Note: the PDK is modified. The flow below ran on IHP SG13G2 with a modified .lib file, in which the cells' delays, pin capacitances and power were randomly rescaled. The results are therefore not those of the original IHP SG13G2. The other PDK files (.lef, .gds, wire RC) are unchanged.

## config.mk

```make
export PLATFORM = ihp-sg13g2
export DESIGN_NAME = sphere_closest_hit_scheduler
export DESIGN_NICKNAME = d
export VERILOG_FILES = /design/src/rtl/sphere_closest_hit_scheduler.sv
export SDC_FILE = /design/constraint.sdc
export NUM_CORES = 1
export LEC_CHECK = 0
export ABC_AREA = 1
export BUFFER_PORTS_ARGS = -buffer_cell sg13g2_buf_4
export CAP_MARGIN = 40
export CORE_ASPECT_RATIO = 0.9
export CORE_MARGIN = 20
export CORE_UTILIZATION = 46
export CTS_CLUSTER_SIZE = 7
export DETAILED_ROUTE_END_ITERATION = 8
export LIB_FILES = /design/modified/sg13g2_stdcell_typ_1p20V_25C.lib
export PLACE_DENSITY = 0.83
export RECOVER_POWER = 25
export SLEW_MARGIN = 20
export SYNTH_ARGS = -nofsm -noshare
export SYNTH_HDL_FRONTEND = slang
export SYNTH_SLANG_ARGS = --single-unit
```

## constraint.sdc

```tcl
create_clock -name clk -period 1.7 [get_ports clk]
set_input_delay 0.255 -clock clk [delete_from_list [all_inputs] [get_ports clk]]
set_output_delay 0.255 -clock clk [all_outputs]
set_load 0.005 [all_outputs]
```

## src/rtl/sphere_closest_hit_scheduler.sv

```systemverilog
// Walks the sphere table for one ray, issues each sphere to a hit unit and keeps the closest valid hit.
// Optional SPHERE_ANY_HIT_EN adds any_hit_mode: the first valid hit stops issue (shadow rays).
`ifndef PRIMITIVE_INDEX
`define PRIMITIVE_INDEX 8
`endif

package sphere_pkg;
    typedef logic signed [15:0] Fixed;
    typedef struct packed { Fixed x; Fixed y; Fixed z; } Vec3;
    typedef struct packed { Vec3 Orig; Vec3 Dir; } Ray;
    typedef struct packed { Vec3 Center; Fixed Radius; } Sphere;
    typedef struct packed { logic [7:0] R; logic [7:0] G; logic [7:0] B; } RGB8;
    typedef enum logic [1:0] {ST_None, ST_Diffuse, ST_Mirror, ST_Emissive} SurfaceType_t;
    typedef struct packed {
        logic                        bHit;
        Fixed                        T;
        logic [`PRIMITIVE_INDEX-1:0] PI;
        SurfaceType_t                SurfaceType;
        RGB8                         Color;
    } HitData;
endpackage

module sphere_closest_hit_scheduler
    import sphere_pkg::*;
#(
    parameter int unsigned NUM_SPHERES = 8,
    parameter int unsigned PI_WIDTH    = 8,
    parameter int unsigned HIT_LATENCY = 1
) (
    input  logic                clk,
    input  logic                resetn,
    input  logic                start,
    input  Ray                  ray_in,
`ifdef SPHERE_ANY_HIT_EN
    input  logic                any_hit_mode,
`endif
    output logic                busy,
    output logic                done,
    output HitData              closest_hit,
    output logic [PI_WIDTH-1:0] sph_rd_addr,
    input  Sphere               sph_rd_data,
    input  RGB8                 sph_color,
    input  SurfaceType_t        sph_st,
    output logic                hit_req,
    output Ray                  hit_ray,
    output Sphere               hit_sphere,
    output RGB8                 hit_color,
    output SurfaceType_t        hit_st,
    output logic [PI_WIDTH-1:0] hit_pi,
    input  logic                hit_valid,
    input  HitData              hit_data
);

    if (NUM_SPHERES < 1 || HIT_LATENCY < 1) begin : g_param_check
        $error("sphere_closest_hit_scheduler: NUM_SPHERES and HIT_LATENCY must be >= 1");
    end

    typedef enum logic [1:0] {S_IDLE, S_ISSUE, S_DRAIN, S_DONE} state_t;

    localparam logic [PI_WIDTH-1:0] LAST_IDX = PI_WIDTH'(NUM_SPHERES - 1);
    localparam HitData              BEST_RST = '0;

    state_t              state_q, state_d;
    logic [PI_WIDTH-1:0] issue_idx_q, issue_idx_d;
    logic [PI_WIDTH-1:0] hit_pi_q, hit_pi_d;
    logic                hit_req_q, hit_req_d;
    logic [PI_WIDTH:0]   resp_cnt_q, resp_cnt_d, resp_target;
    Ray                  ray_q, ray_d;
    HitData              best_q, best_d;
    logic                collecting, candidate, better, replace, stop_issue;

`ifdef SPHERE_ANY_HIT_EN
    logic              any_q, any_d;
    logic              stopped_q, stopped_d;
    logic [PI_WIDTH:0] issued_q, issued_d;
`endif

    assign collecting = (state_q == S_ISSUE) || (state_q == S_DRAIN);
    // Negative T means the hit lies behind the ray origin.
    assign candidate  = collecting && hit_valid && hit_data.bHit && !hit_data.T[15];
    assign better     = !best_q.bHit || ($signed(hit_data.T) < $signed(best_q.T));

`ifdef SPHERE_ANY_HIT_EN
    assign replace     = candidate && better && !stopped_q;
    assign stop_issue  = any_q && (candidate || stopped_q);
    assign resp_target = issued_d;
`else
    assign replace     = candidate && better;
    assign stop_issue  = 1'b0;
    assign resp_target = (PI_WIDTH+1)'(NUM_SPHERES);
`endif

    always_comb begin
        state_d     = state_q;
        issue_idx_d = issue_idx_q;
        hit_pi_d    = hit_pi_q;
        hit_req_d   = 1'b0;
        ray_d       = ray_q;
        best_d      = replace ? hit_data : best_q;
        resp_cnt_d  = (collecting && hit_valid) ? resp_cnt_q + 1'b1 : resp_cnt_q;
`ifdef SPHERE_ANY_HIT_EN
        any_d       = any_q;
        stopped_d   = stopped_q || (any_q && candidate);
        issued_d    = issued_q + {{PI_WIDTH{1'b0}}, hit_req_q};
`endif
        case (state_q)
            S_IDLE: begin
                if (start) begin
                    ray_d       = ray_in;
                    best_d      = BEST_RST;
                    resp_cnt_d  = '0;
                    issue_idx_d = '0;
                    state_d     = S_ISSUE;
`ifdef SPHERE_ANY_HIT_EN
                    any_d       = any_hit_mode;
                    stopped_d   = 1'b0;
                    issued_d    = '0;
`endif
                end
            end
            S_ISSUE: begin
                // Table data for this address arrives next cycle, so the strobe is the delayed copy.
                if (!stop_issue) begin
                    hit_req_d = 1'b1;
                    hit_pi_d  = issue_idx_q;
                end
                if (stop_issue || issue_idx_q == LAST_IDX) begin
                    state_d = S_DRAIN;
                end else begin
                    issue_idx_d = issue_idx_q + PI_WIDTH'(1);
                end
            end
            S_DRAIN: begin
                if (resp_cnt_d == resp_target) state_d = S_DONE;
            end
            S_DONE:  state_d = S_IDLE;
            default: state_d = S_IDLE;
        endcase
    end

    always_ff @(posedge clk or negedge resetn) begin
        if (!resetn) begin
            state_q     <= S_IDLE;
            issue_idx_q <= '0;
            hit_pi_q    <= '0;
            hit_req_q   <= 1'b0;
            resp_cnt_q  <= '0;
            ray_q       <= '0;
            best_q      <= BEST_RST;
`ifdef SPHERE_ANY_HIT_EN
            any_q       <= 1'b0;
            stopped_q   <= 1'b0;
            issued_q    <= '0;
`endif
        end else begin
            state_q     <= state_d;
            issue_idx_q <= issue_idx_d;
            hit_pi_q    <= hit_pi_d;
            hit_req_q   <= hit_req_d;
            resp_cnt_q  <= resp_cnt_d;
            ray_q       <= ray_d;
            best_q      <= best_d;
`ifdef SPHERE_ANY_HIT_EN
            any_q       <= any_d;
            stopped_q   <= stopped_d;
            issued_q    <= issued_d;
`endif
        end
    end

    assign busy        = collecting;
    assign done        = (state_q == S_DONE);
    assign closest_hit = best_q;
    assign sph_rd_addr = issue_idx_q;
    assign hit_req     = hit_req_q;
    assign hit_pi      = hit_pi_q;
    assign hit_ray     = ray_q;
    assign hit_sphere  = sph_rd_data;
    assign hit_color   = sph_color;
    assign hit_st      = sph_st;

endmodule

```

## ihp-sg13g2_excerpts/config.mk

```make
# Excerpt of ihp-sg13g2/config.mk
# The design's config.mk overrides what is set with ?=.
export DONT_USE_CELLS += \
sg13g2_lgcp_1 \
sg13g2_sighold \
sg13g2_slgcp_1 \
sg13g2_dfrbp_2
export IO_PLACER_V ?= Metal2
export IO_PLACER_H ?= Metal3
export CORE_MARGIN ?= 17.5
export PLACE_DENSITY ?= 0.65
export MIN_ROUTING_LAYER    ?= Metal2
export MAX_ROUTING_LAYER    ?= Metal5
```

## ihp-sg13g2_excerpts/tech.lef

```lef
# Excerpt of ihp-sg13g2/lef/sg13g2_tech.lef
LAYER Metal1
  TYPE ROUTING ;
  DIRECTION HORIZONTAL ;
  PITCH 0.42 ;
  WIDTH 0.16 ;
END Metal1
LAYER Metal2
  TYPE ROUTING ;
  DIRECTION VERTICAL ;
  PITCH 0.48 ;
  WIDTH 0.20 ;
END Metal2
LAYER Metal3
  TYPE ROUTING ;
  DIRECTION HORIZONTAL ;
  PITCH 0.42 ;
  WIDTH 0.20 ;
END Metal3
LAYER Metal4
  TYPE ROUTING ;
  DIRECTION VERTICAL ;
  PITCH 0.48 ;
  WIDTH 0.20 ;
END Metal4
LAYER Metal5
  TYPE ROUTING ;
  DIRECTION HORIZONTAL ;
  PITCH 0.42 ;
  WIDTH 0.20 ;
END Metal5
# Excerpt of ihp-sg13g2/lef/sg13g2_stdcell.lef
SITE CoreSite
  CLASS CORE ;
  SIZE 0.48 BY 3.78 ;
END CoreSite
```

## ihp-sg13g2_excerpts/setRC.tcl

```tcl
# Excerpt of ihp-sg13g2/setRC.tcl
# Resistance in kohm and capacitance in pF, per um of wire. Final timing uses extracted values instead.
set_layer_rc -layer Metal2 -resistance 2.53519E-03 -capacitance 1.69121E-04
set_layer_rc -layer Metal3 -resistance 1.54329E-03 -capacitance 1.82832E-04
set_layer_rc -layer Metal4 -resistance 6.31424E-04 -capacitance 1.66454E-04
set_layer_rc -layer Metal5 -resistance 6.84051E-04 -capacitance 8.57431E-05
set_wire_rc -signal -resistance 2.07259E-03 -capacitance 1.73072E-04
set_wire_rc -clock -resistance 2.48603E-03 -capacitance 1.44812E-04
```

## ihp-sg13g2_excerpts/modified/cells.lib

```liberty
/* modified .lib (not the original values) */
/* Excerpt of the modified library that the flow read. It holds, for a selection of cell families,
   the type with the most instances after synthesis of the first run. It also covers part of the
   worst setup path after synthesis of the first run. Some of that path's arcs have their delay
   table, with only the index points near the path's slews and loads. Further tables are examples,
   with their first few index points only. Other cells, attributes and tables are omitted. */
/* /design/modified/sg13g2_stdcell_typ_1p20V_25C.lib (modified) */
library (sg13g2_stdcell_typ_1p20V_25C) {
  delay_model : table_lookup;
  capacitive_load_unit (1,pf);
  leakage_power_unit : "1pW";
  time_unit : "1ns";
  voltage_unit : "1V";
  nom_voltage : 1.2;
  power_lut_template (POWER_7x7ds1) {
    variable_1 : input_transition_time;
    variable_2 : total_output_net_capacitance;
  }
  lu_table_template (TIMING_DELAY_7x7ds1) {
    variable_1 : input_net_transition;
    variable_2 : total_output_net_capacitance;
  }
  power_lut_template (passive_POWER_7x1ds1) {
    variable_1 : input_transition_time;
  }
  cell (sg13g2_a21oi_1) {
    area : 9.072;
    cell_leakage_power : 93.8711;
    pin (Y) {
      direction : "output";
      function : "!((A1*A2)+B1)";
      max_capacitance : 0.3;
      timing () {
        related_pin : "A1";
        timing_sense : negative_unate;
        timing_type : combinational;
        cell_rise (TIMING_DELAY_7x7ds1) {
          index_1 ("0.0186, 0.0966, 0.174");
          index_2 ("0.001, 0.0234, 0.039");
          values ( \
            "0.0539467, 0.205508, 0.309046", \
            "0.083545, 0.242836, 0.346862", \
            "0.0997471, 0.27422, 0.379569" \
          );
        }
      }
    }
    pin (A1) {
      direction : "input";
      capacitance : 0.00286322;
    }
    pin (A2) {
      direction : "input";
      capacitance : 0.00289702;
    }
    pin (B1) {
      direction : "input";
      capacitance : 0.00273438;
    }
  }
  cell (sg13g2_buf_1) {
    area : 7.2576;
    cell_leakage_power : 75.0156;
    pin (X) {
      direction : "output";
      function : "A";
      max_capacitance : 0.3;
    }
    pin (A) {
      direction : "input";
      capacitance : 0.00219549;
    }
  }
  cell (sg13g2_buf_2) {
    area : 9.072;
    pin (X) {
      direction : "output";
      function : "A";
      max_capacitance : 0.6;
      timing () {
        related_pin : "A";
        timing_sense : positive_unate;
        timing_type : combinational;
        cell_rise (TIMING_DELAY_7x7ds1) {
          index_1 ("0.0186, 0.0966, 0.174");
          index_2 ("0.001, 0.0468, 0.078");
          values ( \
            "0.0571897, 0.128726, 0.173366", \
            "0.0953786, 0.168017, 0.212609", \
            "0.120088, 0.194238, 0.238897" \
          );
        }
      }
    }
    pin (A) {
      direction : "input";
      capacitance : 0.00254068;
    }
  }
  cell (sg13g2_dfrbpq_1) {
    area : 48.9888;
    cell_leakage_power : 607.514;
    pin (Q) {
      direction : "output";
      function : "IQ";
      max_capacitance : 0.3;
      timing () {
        related_pin : "CLK";
        timing_sense : non_unate;
        timing_type : rising_edge;
        cell_rise (TIMING_DELAY_7x7ds1) {
          index_1 ("0.0186, 0.0966");
          index_2 ("0.001, 0.0234");
          values ( \
            "0.161001, 0.228203", \
            "0.199699, 0.267493" \
          );
        }
      }
    }
    pin (CLK) {
      direction : "input";
      capacitance : 0.00252041;
      internal_power () {
        rise_power (passive_POWER_7x1ds1) {
          index_1 ("0.0186, 0.0966");
          values ( \
            "0.0102735, 0.00991427" \
          );
        }
      }
    }
    pin (D) {
      direction : "input";
      capacitance : 0.00129185;
    }
    pin (RESET_B) {
      direction : "input";
      capacitance : 0.00462886;
    }
    ff (IQ,IQN) {
      clear : "RESET_B'";
      clocked_on : "CLK";
      next_state : "D";
    }
  }
  cell (sg13g2_inv_1) {
    area : 5.4432;
    cell_leakage_power : 74.9738;
    pin (Y) {
      direction : "output";
      function : "!(A)";
      max_capacitance : 0.3;
      timing () {
        related_pin : "A";
        timing_sense : negative_unate;
        timing_type : combinational;
        cell_rise (TIMING_DELAY_7x7ds1) {
          index_1 ("0.0186, 0.0966");
          index_2 ("0.001, 0.0234");
          values ( \
            "0.0217986, 0.0899907", \
            "0.0422234, 0.135022" \
          );
        }
      }
    }
    pin (A) {
      direction : "input";
      capacitance : 0.00197854;
    }
  }
  cell (sg13g2_mux2_1) {
    area : 18.144;
    cell_leakage_power : 241.412;
    pin (X) {
      direction : "output";
      function : "(!S*A0)+(S*A1)";
      max_capacitance : 0.3;
      timing () {
        related_pin : "A0";
        timing_sense : positive_unate;
        timing_type : combinational;
        cell_rise (TIMING_DELAY_7x7ds1) {
          index_1 ("0.0186, 0.0966, 0.174");
          index_2 ("0.001, 0.0234");
          values ( \
            "0.0707639, 0.134018", \
            "0.102573, 0.166126", \
            "0.12422, 0.188572" \
          );
        }
      }
      internal_power () {
        related_pin : "S";
        rise_power (POWER_7x7ds1) {
          index_1 ("0.0186, 0.0966");
          index_2 ("0.001, 0.0234");
          values ( \
            "0.0147951, 0.0154155", \
            "0.0146463, 0.0152352" \
          );
        }
      }
    }
    pin (A0) {
      direction : "input";
      capacitance : 0.0020298;
    }
    pin (A1) {
      direction : "input";
      capacitance : 0.00210577;
    }
    pin (S) {
      direction : "input";
      capacitance : 0.00368673;
    }
  }
  cell (sg13g2_nand2_1) {
    area : 7.2576;
    cell_leakage_power : 59.3093;
    pin (Y) {
      direction : "output";
      function : "!(A*B)";
      max_capacitance : 0.3;
      timing () {
        related_pin : "A";
        timing_sense : negative_unate;
        timing_type : combinational;
        cell_fall (TIMING_DELAY_7x7ds1) {
          index_1 ("0.0186, 0.0966, 0.174");
          index_2 ("0.001, 0.0234, 0.039");
          values ( \
            "0.044621, 0.18373, 0.278067", \
            "0.0783382, 0.245087, 0.340662", \
            "0.0973436, 0.297773, 0.399881" \
          );
        }
      }
    }
    pin (A) {
      direction : "input";
      capacitance : 0.00210673;
    }
    pin (B) {
      direction : "input";
      capacitance : 0.00217403;
    }
  }
  cell (sg13g2_nor2_1) {
    area : 7.2576;
    pin (Y) {
      direction : "output";
      function : "!(A+B)";
      max_capacitance : 0.3;
      timing () {
        related_pin : "B";
        timing_sense : negative_unate;
        timing_type : combinational;
        cell_rise (TIMING_DELAY_7x7ds1) {
          index_1 ("0.0186, 0.0966");
          index_2 ("0.001, 0.0234");
          values ( \
            "0.0354437, 0.167884", \
            "0.0583183, 0.203188" \
          );
        }
      }
    }
    pin (A) {
      direction : "input";
      capacitance : 0.00279743;
    }
    pin (B) {
      direction : "input";
      capacitance : 0.00268554;
    }
  }
  cell (sg13g2_nor2b_1) {
    area : 9.072;
    pin (Y) {
      direction : "output";
      function : "!(A+!B_N)";
      max_capacitance : 0.3;
      timing () {
        related_pin : "A";
        timing_sense : negative_unate;
        timing_type : combinational;
        cell_fall (TIMING_DELAY_7x7ds1) {
          index_1 ("0.0186, 0.0966, 0.174");
          index_2 ("0.001, 0.0234");
          values ( \
            "0.0218649, 0.0737125", \
            "0.0430792, 0.119788", \
            "0.0544813, 0.15415" \
          );
        }
      }
    }
    pin (A) {
      direction : "input";
      capacitance : 0.0026896;
    }
    pin (B_N) {
      direction : "input";
      capacitance : 0.00208466;
    }
  }
  cell (sg13g2_nor3_1) {
    area : 9.072;
    cell_leakage_power : 64.6572;
    pin (Y) {
      direction : "output";
      function : "!(A+B+C)";
      max_capacitance : 0.3;
      internal_power () {
        related_pin : "C";
        rise_power (POWER_7x7ds1) {
          index_1 ("0.0186, 0.0966, 0.174");
          index_2 ("0.001, 0.0234, 0.039");
          values ( \
            "0.00320484, 0.00355737, 0.00355043", \
            "0.00305919, 0.00332591, 0.00334218", \
            "0.00318625, 0.00326575, 0.00328264" \
          );
        }
      }
    }
    pin (A) {
      direction : "input";
      capacitance : 0.0027701;
    }
    pin (B) {
      direction : "input";
      capacitance : 0.00278048;
    }
    pin (C) {
      direction : "input";
      capacitance : 0.00266686;
    }
  }
  cell (sg13g2_o21ai_1) {
    area : 9.072;
    cell_leakage_power : 103.845;
    pin (Y) {
      direction : "output";
      function : "!((A1+A2)*B1)";
      max_capacitance : 0.3;
      timing () {
        related_pin : "A1";
        timing_sense : negative_unate;
        timing_type : combinational;
        cell_rise (TIMING_DELAY_7x7ds1) {
          index_1 ("0.0186, 0.0966, 0.174");
          index_2 ("0.001, 0.0234");
          values ( \
            "0.0802098, 0.268352", \
            "0.114418, 0.307238", \
            "0.136661, 0.340518" \
          );
        }
      }
    }
    pin (A1) {
      direction : "input";
      capacitance : 0.00279839;
    }
    pin (A2) {
      direction : "input";
      capacitance : 0.0027727;
    }
    pin (B1) {
      direction : "input";
      capacitance : 0.00266399;
    }
  }
  cell (sg13g2_xnor2_1) {
    area : 14.5152;
    cell_leakage_power : 274.621;
    pin (Y) {
      direction : "output";
      function : "!(A^B)";
      max_capacitance : 0.3;
      timing () {
        related_pin : "A";
        timing_sense : non_unate;
        timing_type : combinational;
        cell_rise (TIMING_DELAY_7x7ds1) {
          index_1 ("0.0186, 0.0966, 0.174");
          index_2 ("0.001, 0.0234, 0.039");
          values ( \
            "0.0473246, 0.162181, 0.240422", \
            "0.0712859, 0.190167, 0.268725", \
            "0.0861711, 0.214339, 0.293575" \
          );
        }
      }
    }
    pin (A) {
      direction : "input";
      capacitance : 0.00455365;
    }
    pin (B) {
      direction : "input";
      capacitance : 0.00412153;
    }
  }
}
```

Results with the modified .lib:
; ---- Use of the excerpt's cells after synthesis of the first run
[synth_cells_by_type]
columns = cell, n, total_area_um2
row1 = dfrbpq_1, 175, 8573.0
row2 = buf_1, 113, 820.1
row3 = nor3_1, 110, 997.9
row4 = mux2_1, 99, 1796.3
row5 = nor2_1, 84, 609.6
row6 = inv_1, 45, 244.9
row7 = nor2b_1, 26, 235.9
row8 = a21oi_1, 11, 99.8
row9 = nand2_1, 8, 58.1
row10 = xnor2_1, 6, 87.1
row11 = buf_2, 6, 54.4
row12 = o21ai_1, 6, 54.4
row13 = types not in the excerpt (13), 40, 493.4
row14 = total, 729, 14125.0

; ---- Worst setup path after synthesis of the first run, arc by arc
; No wires, ideal clock.
[synth_path_start]
kind = in2reg
input_arrival_ns = 0.2550
[synth_path_arcs]
columns = cell, arc, edges, input_transition_ns, fanout, output_load_pF, cell_delay_ns, out_arrival_ns
row1 = nor2b_1, B_N -> Y, fall -> fall, 0.0000, 2, 0.0056, 0.0620, 0.3170
row2 = nor4_1, A -> Y, fall -> rise, 0.0333, 2, 0.0042, 0.1593, 0.4763
row3 = nand2_1, A -> Y, rise -> fall, 0.1343, 1, 0.0028, 0.1022, 0.5785
row4 = nor3_1, B -> Y, fall -> rise, 0.0732, 1, 0.0028, 0.1048, 0.6833
row5 = nor2b_1, A -> Y, rise -> fall, 0.0794, 1, 0.0026, 0.0436, 0.7268
row6 = nor2b_1, A -> Y, fall -> rise, 0.0278, 1, 0.0028, 0.0486, 0.7754
row7 = nor2b_1, A -> Y, rise -> fall, 0.0436, 1, 0.0026, 0.0330, 0.8084
row8 = nor2b_1, A -> Y, fall -> rise, 0.0231, 1, 0.0026, 0.0461, 0.8545
row9 = buf_2, A -> X, rise -> rise, 0.0413, 5, 0.0190, 0.0965, 0.9510
row10 = nor2_1, B -> Y, rise -> fall, 0.0516, 1, 0.0025, 0.0351, 0.9860
row11 = buf_2, A -> X, fall -> fall, 0.0286, 5, 0.0172, 0.0892, 1.0753
row12 = buf_4, A -> X, fall -> fall, 0.0402, 10, 0.0262, 0.0922, 1.1674
row13 = nor2_1, B -> Y, fall -> rise, 0.0360, 1, 0.0027, 0.0510, 1.2185
row14 = nor3_1, C -> Y, rise -> fall, 0.0448, 1, 0.0013, 0.0326, 1.2510
[synth_capture]
arrival_ns = 1.2510
required_ns = 1.5712
slack_ns = 0.3202

Results with the modified .lib:
==> results of run 1 <==
cells in the final DEF (no fill, tap or decap):
cell and count:
a21oi_1 11, nor2b_2 8, buf_1 84, buf_8 35, nand2_2 5, a22oi_1 4
inv_1 45, mux2_1 99, dfrbpq_1 175, nor4_2 2, nand2b_1 1, nand3_1 2
nand2_1 8, nor3_2 1, o21ai_1 6, buf_2 26, nor3_1 109, buf_4 316
xnor2_1 6, xor2_1 2, nor2b_1 22, buf_16 16, a21o_1 1, nor4_1 3
nor2_1 82, nor2_2 9, inv_2 2
synthesized netlist by cell type (2+ instances only):
master / count
a21oi_1: 11
a22oi_1: 4
buf_1: 113
buf_2: 6
buf_4: 5
buf_8: 2
dfrbpq_1: 175
inv_1: 45
inv_2: 2
mux2_1: 99
nand2_1: 8
nand2_2: 5
nand3_1: 2
nor2_1: 84
nor2_2: 7
nor2b_1: 26
nor2b_2: 4
nor3_1: 110
nor4_1: 4
o21ai_1: 6
xnor2_1: 6
xor2_1: 2
registers in the layout, indices dropped and copies added, names as in the netlist:
signal	cells
closest_hit	51
hit_pi	8
hit_ray	96
hit_req	1
resp_cnt_q	9
sph_rd_addr	8
state_q	2
kinds of logic after synthesis:
kind of cell | count (synthesis) | synth area share
simple gates | 252 | 0.154
buf+inv | 173 | 0.0888
mux | 99 | 0.127
flops | 175 | 0.607
compound gates | 22 | 0.0149
xor+xnor | 8 | 0.00822
final timing paths:
kind	endpoint	startpoint	slack [ns]
worst max-delay path	state_q[0]	state_q[0]	0.15
max in group asynchronous	state_q[1]	resetn	0.79
worst min-delay path	hit_ray[37]	ray_in[37]	0.07
worst min register to register	closest_hit[27]	closest_hit[27]	0.31
min in group asynchronous	hit_ray[12]	resetn	0.39
worst max register to register	state_q[0]	state_q[0]	0.15
routing by layer:
layer	vias to the layer above	track usage	wire, um	share of wire
Metal1	3165	-	-	-
Metal5	-	0	7	0.00020
Metal4	2	0.00231	814	0.023
Metal2	2799	0.237	18100	0.52
Metal3	111	0.164	16200	0.46
where the power goes:
group / internal [mW] / switching, mW / total, mW
Clock: 3.46 / 1.26 / 4.72
Sequential: 7.60 / 0.706 / 8.30
Combinational: 3.98 / 1.71 / 5.69
layout make-up:
| type | count | area, um^2 |
|---|---|---|
| multi-input combinational | 381 | 4340 |
| inverter | 47 | 259 |
| sequential | 175 | 8570 |
| timing repair buffer | 413 | 5340 |
| fill | 1341 | 9810 |
| clock buffer | 64 | 1640 |
stage by stage:
stage / setup WS [ns] / instances
after detailed placement: -0.0549 / 1014
after global routing: -0.00153 / 1080
final: 0.149 / 1080
after CTS: 0.0361 / 1078
after floorplan: 0.320 / 729
after global placement: 0.0164 / 1014
critical path: cells and delay by family (launching register included):
| kind | cells | cell delay [ns] |
|---|---|---|
| buffers and inverters | 3 | 0.13 |
| and+or+nand+nor | 11 | 0.98 |
| DFF | 1 | 0.21 |
| xor gates and xnor gates | 1 | 0.10 |
timing repair:
| item | in CTS | in global routing |
|---|---|---|
| setup buffers | 0 | 2 |
| gates resized for setup | 1 | 14 |
| setup endpoints to repair | 1 | 50 |
| gates cloned | 0 | 0 |
| pin swaps | 0 | 3 |
==> results.yml, run 1 <==
outcome:
  status: "complete, but fails checks"
  violations: "fanout limit"
floorplanning:
  rows: 43
  fp.dieArea_um2: 46300
  die_x_um: 225
  initial_utilization: 0.471
  core-area_um2: 30000
  die_y_um: 206
  ios: 497
  nWellTaps: 0
timing:
  tightest_slew_ns: 0.225
  relSlewSlack: 0.910
  hold_viol_final: 0
  rsz0062_at_grt: "true"
  fmax_mhz: 645
  holdWs_ns: 0.0654
  maxSlewViolCount: 0
  fin_crit_sh: 0.912
  finalClockSkew_ns: 0.00586
  setup_viol: 0
  timing.final.crit_period_ns: 1.55
  drv_fanout: 1
  setup_tns_ns: 0
routing:
  wl_per_cell_um: 32.5
  drc_errors: 0
  drt_first_iter_violations: 223
  via_count: 6077
  dr.pass1.iters: 4
  viasPerCell: 5.63
  totalWireLength_um: 35100
  postRouteAntennaNets: 0
worst_setup_path:
  cp.required_ns: 1.95
  path_class: "flip-flop to flip-flop"
  crit_arrival_ns: 1.80
  cp_common_cell: "nor2b_2"
  rr_worst_depth: 15
  crit_chain: "inv_2, nor2_2, nor2_2, nor2_2, inv_2, nor4_2, nand2_2, nor2b_2, nand2_2, nor2b_2, nand2_2, xor2_1, nor2b_2, nor2b_2, inv_1"
  critPathLaunchType: "flip-flop"
  slowest_stage: "dfrbpq_1"
  cp-end-kind: "flip-flop"
  path_max_fanout: 3
  slowest_delay_ns: 0.21
global_routing:
  grt_use_total: 0.0986
  antenna_found_initial: 0
  grt_pass1_wl_um: 51200
  grt_start_max_net_pins: 17
  grt.overflow.total: 0
  grt_pass1_vias: 6564
cells_and_area:
  drive_gt1_frac: 0.389
  n_antenna_cell: 0
  fin_nets: 1308
  final_core_util: 0.673
  fin_area_um2: 20200
  syn_to_final_growth_pct: 42.7
synth:
  synth_ff_type: "dfrbpq_1"
  synthCells: 729
  synth_seq_cells: 175
  synth.avg_cell_area_um2: 19.4
  netlist_area_um2: 14100
  ys_types: 25
  synth_area_leaders: "dfrbpq_1, mux2_1, nor3_1, buf_1, nor2_1"
  synth_nets: 970
  synth-seq-area-share: 0.607
  yosysWarningCount: 1
  synth_top_area_frac: 0.607
  yosysTopAreaCell: "dfrbpq_1"
clocking:
  clock-root-buffer: "buf_8"
  cts_max_level: 5
  clk_path_buf_depth: 3
  hold_buffers: 0
  cts_sinks: 175
  clk_pin_slew_worst_paths_ns: 0.03
  clk_latency_ns: 0.37
  cts_tree: "built"
  numCtsBuffers: 49
placement:
  place_hpwl_um: 29000
  dpl_cell_area_um2: 18500
  io_buffers: 316
  place_congestion: 0.609
power:
  p_total_mw: 18.7
  max-vdd-ir-drop_mv: 15.2
  leakage_nw: 746
  power_density_nw_per_um2: 929
hold_path:
  hold_path.class: "input port to flip-flop"
  min_path_cells: 2
flow_run:
  drv_cap: 0
(Power assumes the default switching activity.)
==> run 2, diff against run 1 <==
--- a/config.mk
+++ b/config.mk
@@ -5,7 +5,6 @@
 export SDC_FILE = /design/constraint.sdc
 export NUM_CORES = 1
 export LEC_CHECK = 0
-export ABC_AREA = 1
 export BUFFER_PORTS_ARGS = -buffer_cell sg13g2_buf_4
 export CAP_MARGIN = 40
 export CORE_ASPECT_RATIO = 0.9
Results with the modified .lib:
==> run 2 against run 1 <==
  * The flow still finishes with violations (fanout limit)
  * First-iteration DRC count fell by 4.9%
  * Synthesized area is 0.92% lower
  * Maximum frequency decreased by 4.5%
  * Sequential share of layout area up 0.45 points
  * Final area fell by 1.0%
  * Utilization down 0.35 points
  * Critical path type unchanged
  * Via count is 8.3% lower
  * Clock power about the same
  * Largest cell class unchanged
  * Clock-buffer cell count is the same
==> results.yml, run 2 <==
outcome:
  status: "complete, but fails checks"
  violations: "fanout limit"
floorplanning:
  die_x_um: 224
  core-area_um2: 29800
  die_y_um: 205
  nWellTaps: 0
  rows: 43
  initial_utilization: 0.470
  fp.dieArea_um2: 46000
  ios: 497
routing:
  wl_per_cell_um: 35.9
  totalWireLength_um: 34800
  drc_errors: 0
  drt_first_iter_violations: 212
  via_count: 5570
  dr.pass1.iters: 4
  postRouteAntennaNets: 0
  viasPerCell: 5.75
synth:
  synthTopCellsByCount: "dfrbpq_1, mux2_1, buf_1, and2_1, nor2_1"
  synth_ff_type: "dfrbpq_1"
  synth_area_leaders: "dfrbpq_1, mux2_1, buf_1, and2_1, nor2_1"
  yosysTopAreaCell: "dfrbpq_1"
  synth_top_area_frac: 0.613
  yosysMostFrequentCell: "dfrbpq_1"
  netlist_area_um2: 14000
  yosysWarningCount: 1
  synth_seq_cells: 175
  synth.avg_cell_area_um2: 22.3
  synthCells: 628
  ys_types: 29
  synth-seq-area-share: 0.613
  synth_nets: 869
clocking:
  clk_pin_slew_worst_paths_ns: 0.03
  numCtsBuffers: 49
  cts_sinks: 175
  clk_latency_ns: 0.37
  clock-root-buffer: "buf_8"
  hold_buffers: 0
  clk_path_buf_depth: 3
  cts_max_level: 5
  cts_tree: "built"
cells_and_area:
  final_core_util: 0.669
  fin_nets: 1197
  multi_input_area_um2: 4450
  final_common_cell: "buf_4"
  largest_reg_flops: 96
  syn_to_final_growth_pct: 42.5
  drive_gt1_frac: 0.408
  fin_area_um2: 19900
  seqCellArea_um2: 8570
  final_cell_mix: "buf_4, dfrbpq_1, mux2_1"
  num-fill-cells: 1293
  fin_cells: 969
  n_antenna_cell: 0
worst_setup_path:
  rr_endpoint: "closest_hit[29]"
  critical-path-top-delay-family: "simple AND/OR/NAND/NOR gates"
  cp-end-kind: "flip-flop"
  rr_startpoint: "state_q[1]"
  path_class: "flip-flop to flip-flop"
  path_max_fanout: 8
  slowest_stage: "dfrbpq_1"
  rrSetupSlack_ns: 0.08
  critPathBufInv: 2
  path_depth: 9
  critPathLaunchType: "flip-flop"
  rr_worst_depth: 9
  cp.required_ns: 1.94
  crit_arrival_ns: 1.87
  crit_chain: "xor2_1, and2_2, nand3b_1, or4_1, nor3_2, nor2_2, buf_8, buf_2, mux2_1"
  slowest_delay_ns: 0.23
global_routing:
  grt_pass1_vias: 6214
  grt_use_total: 0.0997
  grt.metal2_usage: 0.211
  grt_pass1_wl_um: 50700
  grt.busiest_layer: "Metal2"
  gr-usage-metal4: 0.000290
  grt.overflow.total: 0
  metal3_usage: 0.189
  antenna_found_initial: 0
  grt_start_max_net_pins: 17
placement:
  place_congestion: 0.641
  place_hpwl_um: 27500
  placed_cells: 898
  dpl_cell_area_um2: 18300
  io_buffers: 316
timing:
  hold_viol_final: 0
  timing.final.crit_period_ns: 1.62
  drv_fanout: 1
  setup_viol: 0
  tightest_slew_ns: 0.277
  fin_crit_sh: 0.955
  relSlewSlack: 0.889
  setup_tns_ns: 0
  fmax_mhz: 616
  holdWs_ns: 0.0651
  finalClockSkew_ns: 0.00544
  maxSlewViolCount: 0
power:
  power_density_nw_per_um2: 953
  leakage_nw: 768
  max-vdd-ir-drop_mv: 18.1
flow_run:
  drv_cap: 0
hold_path:
  hold_path.class: "input port to flip-flop"
  hp-start: "hit_data[0]"
  whs_endpoint: "closest_hit[0]"
  min_path_cells: 2
[run 2: per-layer routing]
metal	vias up	routed length [um]
Metal1	2841	-
Metal4	2	204
Metal3	55	18200
Metal2	2672	16300
Metal5	-	7
[run 2: area by class of cell]
| class | count | area share |
|---|---|---|
| multi-input cells | 323 | 0.223 |
| flip-flops and latches | 175 | 0.430 |
| inverters | 11 | 0.00300 |
| repair buffers | 396 | 0.262 |
| clock buffers | 64 | 0.0822 |
[run 2: worst max-delay path by stage]
stage	from	endpoint	slack, ns
after global routing	state_q[1]	closest_hit[29]	-0.02
after detailed placement	state_q[0]	closest_hit[14]	-0.01
after floorplan	state_q[0]	state_q[0]	0.12
final	state_q[1]	closest_hit[29]	0.08
after CTS	state_q[0]	state_q[0]	0.02
after global placement	state_q[0]	state_q[0]	0.09
[run 2: repair_timing]
item	in CTS	in global routing
gates resized for setup	0	3
pin swaps	2	6
gates cloned	0	0
setup endpoints to repair	18	47
setup buffers	1	6
[run 2: cells by family after synthesis]
group	Yosys count	share of synthesized area
DFF	175	0.613
xor gates and xnor gates	20	0.0207
and+or+nand+nor	132	0.0856
buffers and inverters	130	0.0695
muxes	154	0.200
AOI/OAI and AO/OA	17	0.0119
[run 2: stage by stage]
stage          setup slack [ns]  power (mW)
6_report                 0.0764        19.0
5_1_grt                 -0.0174        19.8
4_1_cts                  0.0182        19.1
3_5_place_dp            -0.0134        14.3
3_3_place_gp             0.0893        14.2
2_1_floorplan             0.123        10.8
[run 2: where the power goes]
part	switching [mW]	internal [mW]
combinational	1.61	4.40
clock	1.28	3.46
sequential	0.707	7.54
==> run 3, diff against run 2 <==
--- a/config.mk
+++ b/config.mk
@@ -8,7 +8,7 @@
 export BUFFER_PORTS_ARGS = -buffer_cell sg13g2_buf_4
 export CAP_MARGIN = 40
 export CORE_ASPECT_RATIO = 0.9
-export CORE_MARGIN = 20
+export CORE_MARGIN = 18
 export CORE_UTILIZATION = 46
 export CTS_CLUSTER_SIZE = 7
 export DETAILED_ROUTE_END_ITERATION = 8
Results with the modified .lib:
==> run 3 against run 2 <==
  * Die area decreased by 3.7%
  * Total power decreased by 0.22%
  * Final area decreased by 0.23%
  * Clock power about the same
  * Utilization decreased by 0.15 points
  * Sequential cell count unchanged
  * Final cell count decreased by 0.21%
  * Via count decreased by 1.8%
  * Global-route usage increased by 0.16 points
  * Clock-buffer cell count unchanged
  * The run still ends with fanout limit unresolved
  * Combinational power decreased by 1%
==> results.yml, run 3 (synthesis results as in run 2) <==
outcome:
  status: "complete, but fails checks"
  violations: "fanout limit"
global_routing:
  grt_start_max_net_pins: 17
  grt_use_total: 0.101
  grt_pass1_wl_um: 49300
  antenna_found_initial: 0
  grt.overflow.total: 0
  grt_pass1_vias: 6079
routing:
  via_count: 5467
  postRouteAntennaNets: 0
  route.metal3.wl_um: 17500
  viasPerCell: 5.65
  totalWireLength_um: 34100
  dr.pass1.iters: 4
  metal4_length_um: 135
  wl_metal2_um: 16400
  wl_per_cell_um: 35.2
  drt_first_iter_violations: 179
  drc_errors: 0
timing:
  setup_viol: 0
  maxSlewViolCount: 0
  drv_fanout: 1
  tightest_slew_ns: 0.262
  relSlewSlack: 0.896
  hold_viol_final: 0
  setup_ws_ns: 0.0909
  timing.final.crit_period_ns: 1.61
  fmax_mhz: 621
  fin_crit_sh: 0.947
  finalClockSkew_ns: 0.00616
clocking:
  cts_max_level: 5
  clock-root-buffer: "buf_8"
  clk_pin_slew_worst_paths_ns: 0.03
  clk_latency_ns: 0.38
  cts_sinks: 175
  hold_buffers: 0
  cts_tree: "built"
  numCtsBuffers: 49
  clk_path_buf_depth: 3
worst_setup_path:
  rr_worst_depth: 9
  path_max_fanout: 8
  rr_startpoint: "state_q[1]"
  path_class: "flip-flop to flip-flop"
  cp-end-kind: "flip-flop"
  rrSetupSlack_ns: 0.09
  rr_endpoint: "closest_hit[8]"
  critPathLaunchType: "flip-flop"
  cp.required_ns: 1.95
  crit_arrival_ns: 1.86
placement:
  place_ws_ns: 0.0827
  place_congestion: 0.572
  io_buffers: 316
  placed_cells: 901
  place_hpwl_um: 26700
power:
  power_density_nw_per_um2: 953
  leakage_nw: 776
  p_total_mw: 19.0
  max-vdd-ir-drop_mv: 7.84
hold_path:
  hp-start: "ray_in[56]"
  whs_endpoint: "hit_ray[56]"
  hold_path.class: "input port to flip-flop"
  min_path_cells: 2
floorplanning:
  core-area_um2: 29800
  ios: 497
  die_x_um: 220
  rows: 43
  fp.dieArea_um2: 44300
  nWellTaps: 0
  initial_utilization: 0.470
  die_y_um: 201
cells_and_area:
  syn_to_final_growth_pct: 42.2
  drive_gt1_frac: 0.405
  fin_nets: 1195
  multi_input_area_um2: 4450
  final_common_cell: "buf_4"
  n_antenna_cell: 0
  final_cell_mix: "buf_4, dfrbpq_1, mux2_1"
  seqCellArea_um2: 8570
  largest_reg_flops: 96
  num-fill-cells: 1260
  fin_cells: 967
  final_core_util: 0.668
flow_run:
  drv_cap: 0
## run 3: routing by layer
metal | track usage | vias up | part of all wire
Metal1 | - | 2847 | -
Metal2 | 0.223 | 2586 | 0.48
Metal3 | 0.185 | 34 | 0.51
Metal4 | 0.000509 | 0 | 0.0040
Metal5 | 0 | - | 0
## run 3: worst max path at each step
| stage | from | endpoint | slack (ns) | cells after the start |
|---|---|---|---|---|
| floorplan | state_q[0] | state_q[0] | 0.12 | 9 |
| global placement | hit_data[40] | closest_hit[0] | 0.12 | 9 |
| detailed placement | state_q[0] | closest_hit[8] | 0.08 | 9 |
| CTS | state_q[0] | closest_hit[8] | 0.07 | 9 |
| global route | state_q[1] | closest_hit[8] | -0.01 | 9 |
| finish | state_q[1] | closest_hit[8] | 0.09 | 9 |
## run 3: through the flow
stage / area, um^2 / hold slack [ns] / setup TNS (ns)
detailed placement: 18300 / 0.305 / 0
global route: 19900 / 0.0276 / -0.0164
floorplan: 14000 / 0.285 / 0
global placement: 18300 / 0.304 / 0
finish: 19900 / 0.0639 / 0
CTS: 19900 / 0.0378 / 0
## run 3: critical path, stage by stage (launching register included)
cell      delay [ns]
dfrbpq_1        0.22
xor2_1          0.15
and2_2          0.19
nand3b_1        0.16
or4_1           0.24
nor3_2          0.10
nor2_2          0.08
buf_8           0.10
buf_2           0.12
mux2_1          0.14
## run 3: final cells by class
class | count | share of cell area
clock buffers | 64 | 0.0824
repair buffers | 394 | 0.260
inverters | 11 | 0.00301
multi-input cells | 323 | 0.224
flip-flops and latches | 175 | 0.431
## run 3: repair_timing
item                                    CTS  global route
endpoints found under the hold margin     0             0
endpoints found under the setup margin    0            32
gates resized for setup                   0             1
setup buffers                             0             2
## run 3: power breakdown
part | switching (mW) | internal, mW
clock | 1.29 | 3.46
combinational | 1.59 | 4.37
sequential | 0.722 | 7.54
